==> config.mk <==
export PLATFORM = ihp-sg13g2
export DESIGN_NAME = player_control
export DESIGN_NICKNAME = d
export VERILOG_FILES = /design/src/rtl/player_control.sv
export SDC_FILE = /design/constraint.sdc
export NUM_CORES = 1
export LEC_CHECK = 0
export ABC_AREA = 0
export BUFFER_PORTS_ARGS = -buffer_cell sg13g2_buf_2
export CAP_MARGIN = 5
export CORE_AREA = 22 22 85 88
export DETAILED_ROUTE_END_ITERATION = 6
export DIE_AREA = 0 0 107 110
export PLACE_DENSITY = 0.7
export SLEW_MARGIN = 5
export SYNTH_ARGS = -nofsm -noshare
export SYNTH_HDL_FRONTEND = slang
export SYNTH_SLANG_ARGS = --single-unit
==> constraint.sdc <==
create_clock -name clk -period 1.4 [get_ports clk]
set_input_delay 0.21 -clock clk [delete_from_list [all_inputs] [get_ports clk]]
set_output_delay 0.21 -clock clk [all_outputs]
set_load 0.1 [all_outputs]
==> src/rtl/player_control.sv <==
// player_control: play/pause/next/prev/repeat controller for a note sequencer.
// Tracks the selected song, run enable and the silent gap between songs.
// Every output is a flop, so each response appears one edge after its input.
module player_control #(
  parameter int NUM_SONGS  = 4,
  parameter int SONG_W     = 2,
  parameter int GAP_CYCLES = 1000
) (
  input  logic              clk,
  input  logic              reset,
  input  logic              play_pulse,
  input  logic              next_pulse,
  input  logic              prev_pulse,
  input  logic              mode_pulse,
  input  logic              song_done,
  output logic [SONG_W-1:0] song_sel,
  output logic              playing,
  output logic              restart,
  output logic              repeat_mode,
  output logic [1:0]        state
);

  typedef enum logic [1:0] {
    ST_STOP  = 2'b00,
    ST_PLAY  = 2'b01,
    ST_PAUSE = 2'b10,
    ST_GAP   = 2'b11
  } state_t;

  // Counter holds GAP_CYCLES-1 down to 0, so GAP spans exactly GAP_CYCLES cycles.
  localparam int CNT_W = (GAP_CYCLES > 1) ? $clog2(GAP_CYCLES) : 1;
  localparam logic [SONG_W-1:0] LAST_SONG = SONG_W'(NUM_SONGS - 1);
  localparam logic [CNT_W-1:0]  GAP_LOAD  = CNT_W'(GAP_CYCLES - 1);

  state_t              state_q, state_d;
  logic [SONG_W-1:0]   song_sel_q, song_sel_d;
  logic                playing_q, playing_d;
  logic                restart_q, restart_d;
  logic                repeat_mode_q, repeat_mode_d;
  logic [CNT_W-1:0]    gap_cnt_q, gap_cnt_d;
  logic [SONG_W-1:0]   nav_song;
  logic                nav;

  function automatic logic [SONG_W-1:0] inc_song(input logic [SONG_W-1:0] s);
    return (s == LAST_SONG) ? '0 : s + SONG_W'(1);
  endfunction

  function automatic logic [SONG_W-1:0] dec_song(input logic [SONG_W-1:0] s);
    return (s == '0) ? LAST_SONG : s - SONG_W'(1);
  endfunction

  // Next-state logic; priority play > next > prev > song_done, mode toggles independently.
  always_comb begin
    state_d       = state_q;
    song_sel_d    = song_sel_q;
    restart_d     = 1'b0;
    repeat_mode_d = repeat_mode_q ^ mode_pulse;
    gap_cnt_d     = gap_cnt_q;
    nav           = next_pulse | prev_pulse;
    nav_song      = next_pulse ? inc_song(song_sel_q) : dec_song(song_sel_q);

    case (state_q)
      ST_STOP: begin
        if (play_pulse) begin
          state_d   = ST_PLAY;
          restart_d = 1'b1;
        end else if (nav) begin
          song_sel_d = nav_song;
        end
      end
      ST_PLAY: begin
        if (play_pulse) begin
          state_d = ST_PAUSE;
        end else if (nav) begin
          song_sel_d = nav_song;
          restart_d  = 1'b1;
        end else if (song_done) begin
          state_d   = ST_GAP;
          gap_cnt_d = GAP_LOAD;
        end
      end
      ST_PAUSE: begin
        if (play_pulse) begin
          state_d = ST_PLAY;
        end else if (nav) begin
          song_sel_d = nav_song;
          restart_d  = 1'b1;
        end
      end
      ST_GAP: begin
        if (play_pulse) begin
          state_d   = ST_STOP;
          gap_cnt_d = '0;
        end else if (nav) begin
          state_d    = ST_PLAY;
          song_sel_d = nav_song;
          restart_d  = 1'b1;
          gap_cnt_d  = '0;
        end else if (gap_cnt_q == '0) begin
          // Repeat mode is taken as it stands in the expiry cycle.
          state_d    = ST_PLAY;
          restart_d  = 1'b1;
          song_sel_d = repeat_mode_q ? song_sel_q : inc_song(song_sel_q);
        end else begin
          gap_cnt_d = gap_cnt_q - CNT_W'(1);
        end
      end
      default: begin
        state_d = ST_STOP;
      end
    endcase

    playing_d = (state_d == ST_PLAY);
  end

  // State and output registers with synchronous reset overriding all inputs.
  always_ff @(posedge clk) begin
    if (reset) begin
      state_q       <= ST_STOP;
      song_sel_q    <= '0;
      playing_q     <= 1'b0;
      restart_q     <= 1'b0;
      repeat_mode_q <= 1'b0;
      gap_cnt_q     <= '0;
    end else begin
      state_q       <= state_d;
      song_sel_q    <= song_sel_d;
      playing_q     <= playing_d;
      restart_q     <= restart_d;
      repeat_mode_q <= repeat_mode_d;
      gap_cnt_q     <= gap_cnt_d;
    end
  end

  assign song_sel    = song_sel_q;
  assign playing     = playing_q;
  assign restart     = restart_q;
  assign repeat_mode = repeat_mode_q;
  assign state       = state_q;

endmodule
==> ihp-sg13g2_excerpts/config.mk <==
# From ihp-sg13g2/config.mk (excerpt)
# The design's config.mk overrides what is set with ?=.
export DONT_USE_CELLS += \
sg13g2_lgcp_1 \
sg13g2_sighold \
sg13g2_slgcp_1 \
sg13g2_dfrbp_2
export IO_PLACER_V ?= Metal2
export IO_PLACER_H ?= Metal3
export MIN_ROUTING_LAYER    ?= Metal2
export MAX_ROUTING_LAYER    ?= Metal5
==> ihp-sg13g2_excerpts/tech.lef <==
# From ihp-sg13g2/lef/sg13g2_tech.lef (excerpt)
LAYER Metal1
  TYPE ROUTING ;
  DIRECTION HORIZONTAL ;
  PITCH 0.42 ;
  WIDTH 0.16 ;
END Metal1
LAYER Metal2
  TYPE ROUTING ;
  DIRECTION VERTICAL ;
  PITCH 0.48 ;
  WIDTH 0.20 ;
END Metal2
LAYER Metal3
  TYPE ROUTING ;
  DIRECTION HORIZONTAL ;
  PITCH 0.42 ;
  WIDTH 0.20 ;
END Metal3
LAYER Metal4
  TYPE ROUTING ;
  DIRECTION VERTICAL ;
  PITCH 0.48 ;
  WIDTH 0.20 ;
END Metal4
LAYER Metal5
  TYPE ROUTING ;
  DIRECTION HORIZONTAL ;
  PITCH 0.42 ;
  WIDTH 0.20 ;
END Metal5
# From ihp-sg13g2/lef/sg13g2_stdcell.lef (excerpt)
SITE CoreSite
  CLASS CORE ;
  SIZE 0.48 BY 3.78 ;
END CoreSite
==> ihp-sg13g2_excerpts/setRC.tcl <==
# From ihp-sg13g2/setRC.tcl (excerpt)
# kohm/um and pF/um, for estimates until the routed wires are extracted.
set_layer_rc -layer Metal2 -resistance 2.53519E-03 -capacitance 1.69121E-04
set_layer_rc -layer Metal3 -resistance 1.54329E-03 -capacitance 1.82832E-04
set_layer_rc -layer Metal4 -resistance 6.31424E-04 -capacitance 1.66454E-04
set_layer_rc -layer Metal5 -resistance 6.84051E-04 -capacitance 8.57431E-05
set_wire_rc -signal -resistance 2.07259E-03 -capacitance 1.73072E-04
set_wire_rc -clock -resistance 2.48603E-03 -capacitance 1.44812E-04
==> ihp-sg13g2_excerpts/cells.lib <==
/* An excerpt, not the whole library; the values are those that the flow read. It holds, for a
   selection of cell families, the type with the most instances after synthesis (run 1). Some cells
   of the worst setup path after synthesis (run 1) are included. Delay tables are given for some
   arcs of that path. Where several tables fit an arc's edges, the slowest sets its delay; tables
   that set no delay on this path are left out. Everything else is left out. */
/* ihp-sg13g2/lib/sg13g2_stdcell_typ_1p20V_25C.lib */
library (sg13g2_stdcell_typ_1p20V_25C) {
  delay_model : table_lookup;
  capacitive_load_unit (1,pf);
  leakage_power_unit : "1pW";
  time_unit : "1ns";
  voltage_unit : "1V";
  nom_temperature : 25;
  nom_voltage : 1.2;
  operating_conditions (sg13g2_stdcell_typ_1p20V_25C) {
    process : 1;
    temperature : 25;
    voltage : 1.2;
  }
  lu_table_template (TIMING_DELAY_7x7ds1) {
    variable_1 : input_net_transition;
    variable_2 : total_output_net_capacitance;
  }
  cell (sg13g2_a21oi_1) {
    area : 9.072;
    cell_leakage_power : 114.477;
    pin (Y) {
      direction : "output";
      function : "!((A1*A2)+B1)";
    }
    pin (A1) {
      direction : "input";
      capacitance : 0.00301392;
    }
    pin (A2) {
      direction : "input";
      capacitance : 0.00304949;
    }
    pin (B1) {
      direction : "input";
      capacitance : 0.00287829;
    }
  }
  cell (sg13g2_dfrbpq_1) {
    area : 48.9888;
    cell_leakage_power : 510.516;
    pin (Q) {
      direction : "output";
      function : "IQ";
      timing () {
        related_pin : "CLK";
        timing_sense : non_unate;
        timing_type : rising_edge;
        cell_rise (TIMING_DELAY_7x7ds1) {
          index_1 ("0.0186, 0.0966, 0.174, 0.3294, 0.6408, 1.263, 2.5074");
          index_2 ("0.001, 0.0234, 0.039, 0.0648, 0.108, 0.18, 0.3");
          values ( \
            "0.156312, 0.221556, 0.264872, 0.336742, 0.456284, 0.655461, 0.98727", \
            "0.193883, 0.259702, 0.303134, 0.374646, 0.494267, 0.693571, 1.02603", \
            "0.219552, 0.28525, 0.328671, 0.400172, 0.519756, 0.718981, 1.05283", \
            "0.258003, 0.323679, 0.367198, 0.438686, 0.558207, 0.75734, 1.0894", \
            "0.313349, 0.378983, 0.422406, 0.494019, 0.613563, 0.812697, 1.14462", \
            "0.389671, 0.455303, 0.498808, 0.570266, 0.689911, 0.889149, 1.22102", \
            "0.492522, 0.55849, 0.601935, 0.673454, 0.793027, 0.992345, 1.32417" \
          );
        }
      }
    }
    pin (CLK) {
      direction : "input";
      capacitance : 0.00276968;
    }
    pin (D) {
      direction : "input";
      capacitance : 0.00141962;
    }
    pin (RESET_B) {
      direction : "input";
      capacitance : 0.00508666;
    }
    ff (IQ,IQN) {
      clear : "RESET_B'";
      clocked_on : "CLK";
      next_state : "D";
    }
  }
  cell (sg13g2_inv_1) {
    area : 5.4432;
    cell_leakage_power : 63.0032;
    pin (Y) {
      direction : "output";
      function : "!(A)";
    }
    pin (A) {
      direction : "input";
      capacitance : 0.00286745;
    }
  }
  cell (sg13g2_mux2_1) {
    area : 18.144;
    pin (X) {
      direction : "output";
      function : "(!S*A0)+(S*A1)";
      timing () {
        related_pin : "S";
        timing_sense : negative_unate;
        timing_type : combinational;
        when : "(A0 * !A1)";
        cell_fall (TIMING_DELAY_7x7ds1) {
          index_1 ("0.0186, 0.0966, 0.174, 0.3294, 0.6408, 1.263, 2.5074");
          index_2 ("0.001, 0.0234, 0.039, 0.0648, 0.108, 0.18, 0.3");
          values ( \
            "0.138607, 0.204684, 0.240811, 0.299048, 0.395457, 0.555442, 0.821987", \
            "0.171992, 0.237997, 0.274246, 0.332492, 0.428918, 0.58914, 0.855724", \
            "0.193266, 0.259153, 0.295551, 0.353757, 0.450214, 0.610351, 0.876965", \
            "0.223782, 0.289763, 0.326061, 0.384371, 0.480781, 0.640974, 0.90745", \
            "0.268417, 0.334422, 0.370815, 0.429111, 0.525507, 0.685743, 0.952196", \
            "0.330238, 0.396961, 0.433315, 0.491585, 0.588106, 0.748273, 1.01484", \
            "0.412935, 0.481315, 0.517845, 0.576458, 0.672935, 0.833431, 1.0999" \
          );
        }
      }
    }
    pin (A0) {
      direction : "input";
      capacitance : 0.00278055;
    }
    pin (A1) {
      direction : "input";
      capacitance : 0.00288461;
    }
    pin (S) {
      direction : "input";
      capacitance : 0.00505031;
    }
  }
  cell (sg13g2_nand2_1) {
    area : 7.2576;
    pin (Y) {
      direction : "output";
      function : "!(A*B)";
      timing () {
        related_pin : "B";
        timing_sense : negative_unate;
        timing_type : combinational;
        cell_fall (TIMING_DELAY_7x7ds1) {
          index_1 ("0.0186, 0.0966, 0.174, 0.3294, 0.6408, 1.263, 2.5074");
          index_2 ("0.001, 0.0234, 0.039, 0.0648, 0.108, 0.18, 0.3");
          values ( \
            "0.0350609, 0.128175, 0.191859, 0.297118, 0.473446, 0.766725, 1.25585", \
            "0.0596944, 0.16506, 0.229528, 0.335047, 0.5114, 0.805367, 1.2942", \
            "0.0739712, 0.196359, 0.264002, 0.370969, 0.547623, 0.84148, 1.33094", \
            "0.0923331, 0.247586, 0.323694, 0.43819, 0.618674, 0.913244, 1.40263", \
            "0.116725, 0.327295, 0.421046, 0.55329, 0.750662, 1.05624, 1.54838", \
            "0.151386, 0.445147, 0.56843, 0.735453, 0.970356, 1.31214, 1.83084", \
            "0.202186, 0.606791, 0.781096, 1.00635, 1.30755, 1.72415, 2.31785" \
          );
        }
      }
    }
    pin (A) {
      direction : "input";
      capacitance : 0.00288593;
    }
    pin (B) {
      direction : "input";
      capacitance : 0.00297812;
    }
  }
  cell (sg13g2_nor2_1) {
    area : 7.2576;
    cell_leakage_power : 82.9235;
    pin (Y) {
      direction : "output";
      function : "!(A+B)";
    }
    pin (A) {
      direction : "input";
      capacitance : 0.00304068;
    }
    pin (B) {
      direction : "input";
      capacitance : 0.00291906;
    }
  }
}
== Word level (Yosys, flattened, before mapping) ==
Cells that the tools add are included.
Widths: inputs -> output; s select.

* Register bits: 17
* Word-level logic and storage cells: 66

* Add/sub/neg operators: 3
* Equality and inequality tests: 14
* Multiplexer cells: 32
* Bitwise gates (word level): 2
* Reductions and logical operators: 9

{| class="wikitable"
|+ Operators with widths
! cell !! count
|-
| $mux 10 || 6
|-
| $mux 2 || 16
|-
| $pmux 10 s2 || 1
|-
| $logic_not 10->1 || 1
|-
| $ne 2x2->1 const B || 5
|-
| $reduce_and 5->1 || 2
|-
| $sub 10x1->10 const B || 1
|-
| $eq 2x2->1 const B || 3
|-
| $mux 1 || 6
|-
| $ne 3x3->1 const B || 2
|-
| $pmux 2 s3 || 1
|-
| $eq 2x1->1 const B || 2
|-
| $logic_not 2->1 || 2
|-
| $ne 4x4->1 const B || 1
|-
| $pmux 2 s2 || 1
|-
| $reduce_or 2->1 || 2
|-
| $pmux 1 s3 || 1
|-
| $reduce_or 3->1 || 1
|-
| $add 2x1->2 const B || 1
|-
| $ne 2x1->1 const B || 1
|-
| $reduce_bool 2->1 || 1
|-
| $sub 2x1->2 const B || 1
|-
| $or 1x1->1 || 1
|-
| $xor 1x1->1 || 1
|}

== Logic depth before layout (Yosys ltp) ==
Gate-level depths: netlist (run 1).

* Word-level depth: 7
* Depth in mapped cells: 7

== Worst setup path after synthesis (run 1) ==
Ideal clock, no wire load.

* Path kind: register -> register
* Start: register state_q[1] (netlist: state[1])
* End: register song_sel_q[1] (netlist: song_sel[1])
* Library setup time: 122 ps
* Arrival time: 1340 ps
* Path slack: -62 ps
* Stages on the path, launching flop included: 7
* Clock period less this slack: 1462 ps
* Cells stage by stage: dfrbpq_1 -> buf_4 -> nand2_1 -> o21ai_1 -> xor2_1 -> nor3_1 -> mux2_1

* Longest elaborated chain between the ends: 4
* Elaborated cells between the ends (all ways): 12

{| class="wikitable"
|+ RTL lines
! element !! line !! source
|-
| start, declared || 35 || <nowiki>state_t state_q, state_d;</nowiki>
|-
| start signal, assigned || 126 || <nowiki>state_q <= state_d;</nowiki>
|-
| $eq 2x2->1 (tied with other cells) || 62 || <nowiki>case (state_q)</nowiki>
|-
| $reduce_or 3->1 (no line) || n/a ||
|-
| $ne 2x1->1 (no line) or $ne 2x2->1 (tied branches) || n/a ||
|-
| $reduce_and 5->1 (no line) || n/a ||
|-
| end signal, assigned || 127 || <nowiki>song_sel_q <= song_sel_d;</nowiki>
|-
| end, declared || 36 || <nowiki>logic [SONG_W-1:0] song_sel_q, song_sel_d;</nowiki>
|}

Parallel ways exist; a longest one is shown, timed or not.
A chain may end at the register's enable or synchronous reset.

== Worst setup path after layout (run 1) ==
* Start: register gap_cnt_q[0]
* End: register gap_cnt_q[3]

* Longest elaborated chain between the ends: 5
* Elaborated cells between the ends (all ways): 8

{| class="wikitable"
|+ RTL lines
! element !! line !! source
|-
| start, declared || 40 || <nowiki>logic [CNT_W-1:0] gap_cnt_q, gap_cnt_d;</nowiki>
|-
| start signal, assigned || 131 || <nowiki>gap_cnt_q <= gap_cnt_d;</nowiki>
|-
| $sub 10x1->10 || 105 || <nowiki>gap_cnt_d = gap_cnt_q - CNT_W'(1);</nowiki>
|-
| $mux 10 || 99 || <nowiki>end else if (gap_cnt_q == '0) begin</nowiki>
|-
| $mux 10 || 94 || <nowiki>end else if (nav) begin</nowiki>
|-
| $mux 10 || 91 || <nowiki>if (play_pulse) begin</nowiki>
|-
| $pmux 10 s2 || 62 ||
|}

Parallel ways exist; a longest one is shown, timed or not. The select of a mux whose other input is x is not followed.

== Use of the excerpt's cells after synthesis (run 1) ==
{| class="wikitable"
|+ Cells by type
! library cell !! count !! area (um^2)
|-
| dfrbpq_1 || 17 || 832.8
|-
| a21oi_1 || 13 || 117.9
|-
| inv_1 || 13 || 70.8
|-
| nor2_1 || 12 || 87.1
|-
| nand2_1 || 10 || 72.6
|-
| mux2_1 || 1 || 18.1
|-
| types not in the excerpt (24) || 60 || 702.1
|-
| total || 126 || 1901.4
|}

== Slew, load and delay along the worst setup path after synthesis (run 1) ==
Ideal clock, no wire load.

* Path kind: register -> register
* Launch clock arrival: 0.0000 ns

{| class="wikitable"
|+ Arc by arc
! library cell !! pins !! transitions !! slew at the input (ns) !! load capacitance (pF) !! arc delay (ns)
|-
| dfrbpq_1 || CLK -> Q || rise -> rise || 0.0000 || 0.1039 || 0.4358
|-
| buf_4 || A -> X || rise -> rise || 0.4256 || 0.0240 || 0.2276
|-
| nand2_1 || B -> Y || rise -> fall || 0.0581 || 0.0232 || 0.1462
|-
| o21ai_1 || A2 -> Y || fall -> rise || 0.2273 || 0.0052 || 0.1546
|-
| xor2_1 || B -> X || rise -> fall || 0.1186 || 0.0028 || 0.0828
|-
| nor3_1 || C -> Y || fall -> rise || 0.0901 || 0.0051 || 0.1154
|-
| mux2_1 || S -> X || rise -> fall || 0.1122 || 0.0014 || 0.1776
|}

* Arrival time: 1.3399 ns
* Required time: 1.2778 ns
* Path slack: -0.0620 ns

==> results.md, run 1 <==
* Status: finished clean
* CTS tree: built
* Fin crit period at 1.289 ns
* Yosys warns at 1
* Fin nets at 170
* Average vias per placed instance at 5.695
* Worst path arrival time at 1.36 ns
* Post-synthesis compound-gate area fraction at 0.1717
* Worst Setup Slack post-DPL at about 0.1 ns
* Worst Path Max Fanout at 7
* First-pass GRT wire length at between 5000 and 6000 um
* Transition time at the pin with the least slew margin at 0.2834 ns
* DRC at 0
* Final Cell Area at 2174 um2
* Tap Cells at 0
* Final hold violations at 0
* Synth Cell Area at between 1500 and 2000 um2
* Ant. Diodes at 0
* Worst reg-to-reg path cell count at 6
* CP Class: reg2reg
* CTS sink count at 17
* Share of layout cells above drive strength 1 at 0.1890
* Synth top area share at 0.4380
* Slew HR at 0.8870
* GR Util All Layers at 0.04232
* Worst Min Path Start: reset
* Setup WS post-layout at around 0.11 ns
* Reg area at 836.4 um2
* Fin Hold WS at 0.1892 ns
* Syn Area/Cell at 15.09 um2
* Critical path startpoint category: flip-flop
* Post-synthesis mux area share at 0.009543
* Final TNS setup at 0 ns
* Fin crit share at 0.9211
* Violation count after the first detailed-route iteration at 77
* Core Rows at 17
* Avg WL per Cell at just over 20 um
* Router iterations before antenna repair at 4
* Die span in x at 107 um
* Simple-gate share of the synthesized area at 0.2739
* PortBufs at 13
* Area of the multi-input gates at 923.5 um2
* Initial antenna violation count at 0
* Number of CTS-inserted buffers at 5
* Clock root buffer master: buf_2
* GRT overflow at 0
* Yosys reg bits at 17
* Top cells by count, synth: dfrbpq_1, a21oi_1, inv_1, nor2_1, nor3_1
* # resized after CTS at 0
* Die area at roughly 12000 um2
* I/O pin count at 14
* Final ANT Viol Nets at 0
* Clk Latency, worst-skew pair at 0.19 ns
* R2R Path Start: gap_cnt_q[0]$_SDFFE_PP0P_
* Max-fanout violation count at 0
* Cell with the most instances after synthesis: dfrbpq_1
* Worst endpoint required time at 1.48 ns
* Final Max Slew Viols at 0
* Maximum vdd drop at 4.296 mV
* Worst hold path class: in2reg
* Clk slew on worst S/H paths at 0.06 ns
* Filler instances at 241
* Largest net degree at the start of global routing at 9
* Initial Util at 0.4706
* CP Capture Type: flip-flop
* Final GP Congestion at 0.4729
* CTS max path bufs at 2
* PD cells at 486.8 nW/um2
* CP startpoint: gap_cnt_q[0]$_SDFFE_PP0P_
* Htree depth at 2
* Via count at 934
* Register area share after synthesis at 0.4380
* Routed wire length at 3339 um
* Vias in the first global route at 959
* Placed inst area at 2110 um2
* Die Span Y at around 110 um
* Xor and xnor fraction of the mapped netlist area at 0.03054
* Area grow syn2layout at 14.31%
* FF-to-FF End: gap_cnt_q[3]$_SDFFE_PP0P_
* Synth area leader: dfrbpq_1
* Top cells by area in the synthesized netlist: dfrbpq_1, a21oi_1, nor3_1
* Ys flop type: dfrbpq_1
* Largest family of logic cells by synthesized area: simple AND/OR/NAND/NOR gates
* Fmax at 0.7755 GHz
* RSZ-0062 raised after global routing: false
* Post-CTS setup buffer count at 0
* WHS Path Cells at 2
* Area of the core at 4041 um2
* Detailed Place HPWL at 2630 um
* Cells after Synth at 126
* P_leak at ~120 nW
* Distinct cells, synth at 30
* Hold buffer count at cts at 0
* Flop2flop setup slack at around 0.11 ns
* Final setup viols at 0
* WHS Endpoint: repeat_mode$_SDFF_PP0_
* Maxcap violations at 0
* Layout Skew at roughly 0.010 ns
## critical path, stage by stage (launching register included)
cell      delay, ns
dfrbpq_1       0.22
or4_1          0.30
nor4_2         0.19
a221oi_1       0.13
buf_2          0.14
a21o_1         0.13
a21oi_2        0.06
## area by class of cell
class | count | share of cell area
clock inverters | 3 | 0.007513
clock buffers | 5 | 0.02087
multi-input cells | 91 | 0.4249
inverters | 13 | 0.03255
tie cells | 17 | 0.05676
flip-flops and latches | 17 | 0.3848
repair buffers | 18 | 0.07262
## power breakdown
part	switching, mW	internal, mW
logic	0.121	0.0508
clock network	0.113	0.0774
registers	0.0129	0.683
## flip-flops by register name, summed over array words and instances, names as in the netlist
name and flops:
playing 1, repeat_mode 1, restart 1, song_sel 2, gap_cnt_q 10, state 2
## worst max-delay path by stage
stage,endpoint,depth (start not counted)
2_1_floorplan,song_sel[1]$_SDFFE_PP0P_,6
3_3_place_gp,gap_cnt_q[3]$_SDFFE_PP0P_,6
3_5_place_dp,gap_cnt_q[3]$_SDFFE_PP0P_,6
4_1_cts,gap_cnt_q[3]$_SDFFE_PP0P_,6
5_1_grt,gap_cnt_q[3]$_SDFFE_PP0P_,6
6_report,gap_cnt_q[3]$_SDFFE_PP0P_,6
## per-layer routing
metal | GRT usage | up-vias | wire length [um]
Metal4 | 0 | 0 | 95
Metal1 | - | 512 | -
Metal2 | 0.1087 | 397 | 1834
Metal5 | 0 | - | 0
Metal3 | 0.06529 | 25 | 1409
## kinds of logic after synthesis
| logic type | after synthesis |
|---|---|
| simple gates | 55 |
| compound gates | 31 |
| flops | 17 |
| buf+inv | 17 |
| xor+xnor | 4 |
| mux | 1 |
| other cells | 1 |
## placed cells by master, fill, tap and decap left out, drive strengths merged
cell,count
or4,3
mux2,1
o21ai,7
a21oi,15
tiehi,17
a221oi,4
a21o,2
or2,2
inv,16
a22oi,3
nor2,13
nand2b,1
or3,2
and3,1
nand4,2
xor2,2
nor2b,1
nor3,12
nand3,6
xnor2,2
dfrbpq,17
nand2,10
buf,23
nor4,2
## through the flow
step	total power, mW	utilization	std cells
4_1_cts	1.068	0.5375	164
5_1_grt	1.099	0.5379	164
6_report	1.058	0.5379	164
3_3_place_gp	0.8754	0.5222	156
3_5_place_dp	0.8775	0.5222	156
2_1_floorplan	0.8415	-	142
(Power assumes the default switching activity.)
==> inputs of run 2 (changes only) <==
Clock period 1.4 ns to 1.7 ns, I/O delays scaled along.
==> run 2 against run 1 <==
Utilization fell by 0.36 points. Wire length fell by 1.4%. Sequential power decreased by 18%. Count of clock-buffer cells in the layout stayed put. Power fell by 18%. Combinational power down 19%. Setup slack improved by 0.25 ns. First-iteration DRC count shrank 16%. Largest cell class unchanged. Highest routed layer unchanged.
==> results.md, run 2 (synthesized netlist as in run 1, its figures left out) <==
* Metal2 WL at 1793 um
* GR Util All Layers at 0.04232
* GRT overflow at 0
* Slowest-stage cell, CP: or4_1
* Fin nets at 169
* Clk slew on worst S/H paths at 0.05 ns
* DRC at 0
* Worst Path Max Fanout at 8
* Area grow syn2layout at 13.55%
* Share of layout cells above drive strength 1 at 0.1656
* Max-fanout violation count at 0
* Fmax at 0.7460 GHz
* CP Capture Type: flip-flop
* Die span in x at 107 um
* Critical path startpoint category: flip-flop
* Metal3 WL post-DR at 1354 um
* Initial antenna violation count at 0
* RSZ-0062 raised after global routing: false
* Detailed Place HPWL at 2588 um
* Highest metal used: Metal4
* Ant. Diodes at 0
* Router iterations before antenna repair at 4
* Worst path arrival time at 1.42 ns
* Slew HR at 0.8810
* Transition time at the pin with the least slew margin at 0.2983 ns
* Fin crit period at 1.340 ns
* Final GP Congestion at about 0.47
* Placed inst area at 2097 um2
* Worst hold path class: in2reg
* Htree depth at 2
* Maximum vdd drop at 1.989 mV
* Filler instances at roughly 230
* Final Cell Area at 2159 um2
* Layout Skew at 0.004569 ns
* CP max stage delay at 0.30 ns
* Clk Latency, worst-skew pair at 0.20 ns
* Die area at around 12000 um2
* Violation count after the first detailed-route iteration at 65
* Die Span Y at 110 um
* Final setup viols at 0
* Final ANT Viol Nets at 0
* CP top delay family: simple AND/OR/NAND/NOR gates
* Number of CTS-inserted buffers at 5
* Via count at 972
* Fin Hold WS at 0.2317 ns
* Crit path buf inv count at 1
* Status: finished clean
* CP Class: reg2reg
* Maxcap violations at 0
* Most frequent cells in the layout: buf_2, dfrbpq_1, tiehi
* Top reg by flops: gap_cnt_q
* Metal4 routed WL at 143 um
* PD cells at 402.3 nW/um2
* CTS max path bufs at 2
* Hold buffer count at cts at 0
* Total power at 0.8686 mW
* Final TNS setup at 0 ns
* Placed insts at 155
* Area of the core at 4041 um2
* Critical-path cell list: or4_1 > nor4_2 > a221oi_1 > buf_1 > a21o_1 > a21oi_2
* Initial Util at 0.4706
* First-pass GRT wire length at 5364 um
* Average vias per placed instance at around 6
* Post-CTS setup buffer count at 0
* Clock root buffer master: buf_2
* Avg WL per Cell at 20.19 um
* Core Rows at 17
* CTS tree: built
* Vias in the first global route at 909
* Tap Cells at 0
* Fin crit share at 0.7885
* Most common cell after layout, fill and taps aside: buf_2
* Final hold violations at 0
* Largest net degree at the start of global routing at 9
* Max reg flops at 10
* PortBufs at 13
* P_leak at 124.3 nW
* Routed wire length at 3291 um
* CTS sink count at 17
* Layout Cells excl Fill at 163
* I/O pin count at 14
* # resized after CTS at 0
* Worst endpoint required time at 1.78 ns
* Final Max Slew Viols at 0
[run 2: changes by cell type in the layout (fill, tap and decap cells not counted)]
| cell | previous run | this run |
|---|---|---|
| dfrbpq_1 | 15 | 17 |
| buf_2 | 20 | 18 |
| buf_1 | 3 | 4 |
| dfrbpq_2 | 2 | 0 |
[run 2: final timing paths]
| path | start | end | slack (ns) | depth (start not counted) |
|---|---|---|---|---|
| worst min-delay path | mode_pulse | repeat_mode$_SDFF_PP0_ | 0.23 | 3 |
| worst max-delay path | gap_cnt_q[0]$_SDFFE_PP0P_ | gap_cnt_q[3]$_SDFFE_PP0P_ | 0.36 | 6 |
| worst max register to register | gap_cnt_q[0]$_SDFFE_PP0P_ | gap_cnt_q[3]$_SDFFE_PP0P_ | 0.36 | 6 |
| worst min register to register | gap_cnt_q[9]$_SDFFE_PP0P_ | gap_cnt_q[9]$_SDFFE_PP0P_ | 0.31 | 2 |
[run 2: final cells by class]
| type | count | area [um2] | area share |
|---|---|---|---|
| Sequential cell | 17 | 832.8 | 0.3857 |
| Clock inverter | 3 | 16.33 | 0.007563 |
| Tie cell | 17 | 123.4 | 0.05714 |
| Inverter | 13 | 70.76 | 0.03277 |
| Clock buffer | 5 | 45.36 | 0.02101 |
| Multi-Input combinational cell | 91 | 923.5 | 0.4277 |
| Timing Repair Buffer | 17 | 147.0 | 0.06807 |
[run 2: worst reg2reg max path, delay by kind of cell, from the launching register on]
kind,cells,stage delay [ns]
AO/OA/AOI/OAI,3,0.33
flip-flops,1,0.22
AND/OR/NAND/NOR,2,0.51
buffers and inverters,1,0.16
[run 2: layer usage]
layer	vias to the layer above	GRT usage
Metal4	0	0
Metal1	512	-
Metal5	-	0
Metal3	30	0.06210
Metal2	430	0.1127
[run 2: power by group]
group / internal, mW / switching (mW)
clock network: 0.0635 / 0.0919
registers: 0.562 / 0.0110
logic: 0.0411 / 0.0990
total: 0.667 / 0.202
[run 2: metrics by stage]
| step | util | worst slack, ns |
|---|---|---|
| global route | 0.5344 | 0.2673 |
| CTS | 0.5344 | 0.3728 |
| detailed placement | 0.5191 | 0.2921 |
| global placement | 0.5191 | 0.3635 |
| floorplan | - | 0.2380 |
| finish | 0.5344 | 0.3596 |
==> inputs of run 3 (changes only) <==
Settings changed: ABC_AREA 0 to 1, PLACE_DENSITY 0.7 to 0.68.
Clock period 1.7 ns to 1.34 ns, I/O delays scaled along.
==> run 3 against run 2 <==
Maximum frequency grew 7.4%. Worst hold slack lost 0.050 ns. Sequential power grew 28%. Combinational power grew 45%. Clock skew shrank 0.0016 ns. Final area grew 3.9%. Sequential share of layout area shrank 1.1 points. Clock power grew 24%. First-iteration DRC count shrank 58%. Utilization grew 2.1 points. Setup slack lost 0.27 ns.
==> results.md, run 3 <==
* Worst Setup Slack post-DPL at 0.02466 ns
* Cells after Synth at 136
* Filler instances at 243
* Final TNS setup at 0 ns
* Final Cell Area at 2244 um2
* Metal4 routed WL at 68 um
* Layer with the highest usage: Metal2
* CTS tree: built
* PD cells at 503.4 nW/um2
* Layout Utilization at 0.5555
* Register area share after synthesis at 0.4496
* Clock root buffer master: buf_2
* Final Max Slew Viols at 0
* Max reg flops at 10
* Synth Cell Area at 1853 um2
* Top cells by count, synth: nand2_1, dfrbpq_1, inv_1, nor2_1, a21oi_1
* Yosys reg bits at 17
* Syn Area/Cell at 13.62 um2
* GR Util All Layers at 0.04178
* Worst Min Path Start: reset
* CP Capture Type: flip-flop
* Final GP Congestion at 0.4745
* Ant. Diodes at 0
* CTS max path bufs at 2
* Metal2 WL at 1840 um
* Core Rows at 17
* Reg area at 840.1 um2
* Initial antenna violation count at 0
* Top reg by flops: gap_cnt_q
* Fin Hold WS at 0.1819 ns
* Area of the core at 4041 um2
* Maximum vdd drop at 3.782 mV
* Die span in x at about 110 um
* R2R Path Start: gap_cnt_q[1]$_SDFFE_PP0P_
* Vias in the first global route at 898
* WHS Endpoint: song_sel[1]$_SDFFE_PP0P_
* Clk Latency, worst-skew pair at approximately 0.19 ns
* Fmax at 0.8012 GHz
* Area of the multi-input gates at 905.4 um2
* PortBufs at 13
* Cell with the most instances after synthesis: nand2_1
* Worst Path Max Fanout at 4
* Final setup viols at 0
* Share of layout cells above drive strength 1 at 0.2131
* Clock power frac at 0.171
* Top cells by area in the synthesized netlist: dfrbpq_1, nand2_1, a21oi_1
* RSZ-0062 raised after global routing: true
* Largest net degree at the start of global routing at 9
* FF-to-FF End: restart$_SDFF_PP0_
* Final hold violations at 0
* Pint at 0.8622 mW
* Die area at 11770 um2
* Layout Skew at 0.002931 ns
* Clk slew on worst S/H paths at approximately 0.050 ns
* Final ANT Viol Nets at 0
* Avg WL per Cell at 17.57 um
* Sw Ratio at 0.2368
* Most frequent cells in the layout: nand2_1, buf_2, inv_1
* Via count at 942
* Worst path arrival time at 1.31 ns
* Critical path startpoint category: flip-flop
* Worst hold path class: in2reg
* I/O pin count at 14
* DRC at 0
* P_leak at approximately 120 nW
* Htree depth at 2
* Status: finished clean
* Tap Cells at 0
* Placed inst area at 2119 um2
* Fin nets at between 150 and 200
* Flop2flop setup slack at 0.09 ns
* Synth area leader: dfrbpq_1
* Slew HR at 0.9140
* Distinct cells, synth at 25
* Area grow syn2layout at 21.16%
* Metal3 WL post-DR at ~1300 um
* Worst reg-to-reg path cell count at 8
* Metal3 usage at 0.06115
* Fin crit period at around 1.2 ns
* Transition time at the pin with the least slew margin at approximately 0.22 ns
* Average vias per placed instance at between 5 and 6
* Detailed Place HPWL at roughly 2500 um
* Routed wire length at between 3000 and 4000 um
* Fin crit share at 0.9314
* GRT overflow at 0
* Initial Util at 0.4585
* Die Span Y at 110 um
* WHS Path Cells at 2
* Max-fanout violation count at 0
* Logic pwr share at 0.180
* GRT Metal2 Usage at 0.1115
* Ys flop type: dfrbpq_1
* Synth top area share at 0.4496
* CTS sink count at 17
* GR Util Metal4 at 0
* Router iterations before antenna repair at 4
* First-pass GRT wire length at 5227 um
* Maxcap violations at 0
* Setup WS post-layout at 0.09187 ns
* Number of CTS-inserted buffers at 5
* Psw at 0.2675 mW
* Violation count after the first detailed-route iteration at 27
* Yosys warns at 1
* CP Class: reg2reg
* Most common cell after layout, fill and taps aside: nand2_1
* Sequential power share at 0.649
* Worst endpoint required time at about 1.4 ns
==> run 3: cell types whose count changed after synthesis, sizes merged, moves of 3 or more <==
cell | previous run | this run
nor3 | 12 | 3
nor2 | 13 | 20
inv | 13 | 19
or4 | 3 | 0
buf | 4 | 1
a221oi | 4 | 0
nand2 | 10 | 29
==> run 3: worst max-delay path by stage <==
stage | startpoint | cells after the start | to | slack [ns]
3_3_place_gp | gap_cnt_q[0]$_SDFFE_PP0P_ | 9 | gap_cnt_q[9]$_SDFFE_PP0P_ | 0.03
5_1_grt | gap_cnt_q[1]$_SDFFE_PP0P_ | 8 | gap_cnt_q[4]$_SDFFE_PP0P_ | -0.02
2_1_floorplan | gap_cnt_q[0]$_SDFFE_PP0P_ | 8 | gap_cnt_q[9]$_SDFFE_PP0P_ | 0.10
6_report | gap_cnt_q[1]$_SDFFE_PP0P_ | 8 | restart$_SDFF_PP0_ | 0.09
3_5_place_dp | gap_cnt_q[0]$_SDFFE_PP0P_ | 10 | gap_cnt_q[8]$_SDFFE_PP0P_ | 0.02
4_1_cts | gap_cnt_q[0]$_SDFFE_PP0P_ | 10 | gap_cnt_q[8]$_SDFFE_PP0P_ | 0.07
==> run 3: timing repair <==
item | in CTS | in global routing
hold buffers | 0 | 0
pin swaps | 0 | 5
setup buffers | 0 | 5
resized for setup | 1 | 8
setup endpoints to repair | 1 | 10
==> run 3: metrics by stage <==
| step | std cells | power, mW |
|---|---|---|
| 2_1_floorplan | 152 | 0.8881 |
| 3_3_place_gp | 170 | 0.9329 |
| 3_5_place_dp | 170 | 0.9348 |
| 4_1_cts | 178 | 1.129 |
| 5_1_grt | 183 | 1.178 |
| 6_report | 183 | 1.130 |
==> run 3: cells by family (layout without fill, tap and decap cells) <==
kind of cell,after synthesis,in the layout,synth area share
buf+inv,20,51,0.06758
xor+xnor,5,5,0.03918
compound gates,24,24,0.1205
other cells,1,17,0.003918
flops,17,17,0.4496
simple gates,69,69,0.3193
==> run 3: power by group through the flow <==
stage / logic [mW] / registers, mW / clock network (mW)
detailed placement: 0.192 / 0.743 / 0
finish: 0.203 / 0.733 / 0.194
CTS: 0.194 / 0.732 / 0.203
global placement: 0.191 / 0.742 / 0
global route: 0.220 / 0.734 / 0.224
floorplan: 0.0877 / 0.800 / 0
==> run 3: area by class of cell <==
class	count	share of cell area
inverter	19	0.05012
tie	17	0.05497
clock buffer	5	0.02021
sequential	17	0.3743
multi-input combinational	98	0.4034
clock inverter	3	0.007276
timing repair buffer	24	0.08973
==> run 3: worst max-delay path, stage by stage (launching register included) <==
cell and delay (ns):
dfrbpq_2 0.20, nor2_2 0.06, nand4_1 0.18, nor4_2 0.17, buf_2 0.13, nand3_1 0.14
nand2_1 0.07, nand3_1 0.07, a21oi_1 0.09
==> run 3: layer usage <==
metal,part of all wire,up-vias
Metal5,0,-
Metal4,0.021,0
Metal3,0.41,10
Metal2,0.57,406
Metal1,-,526
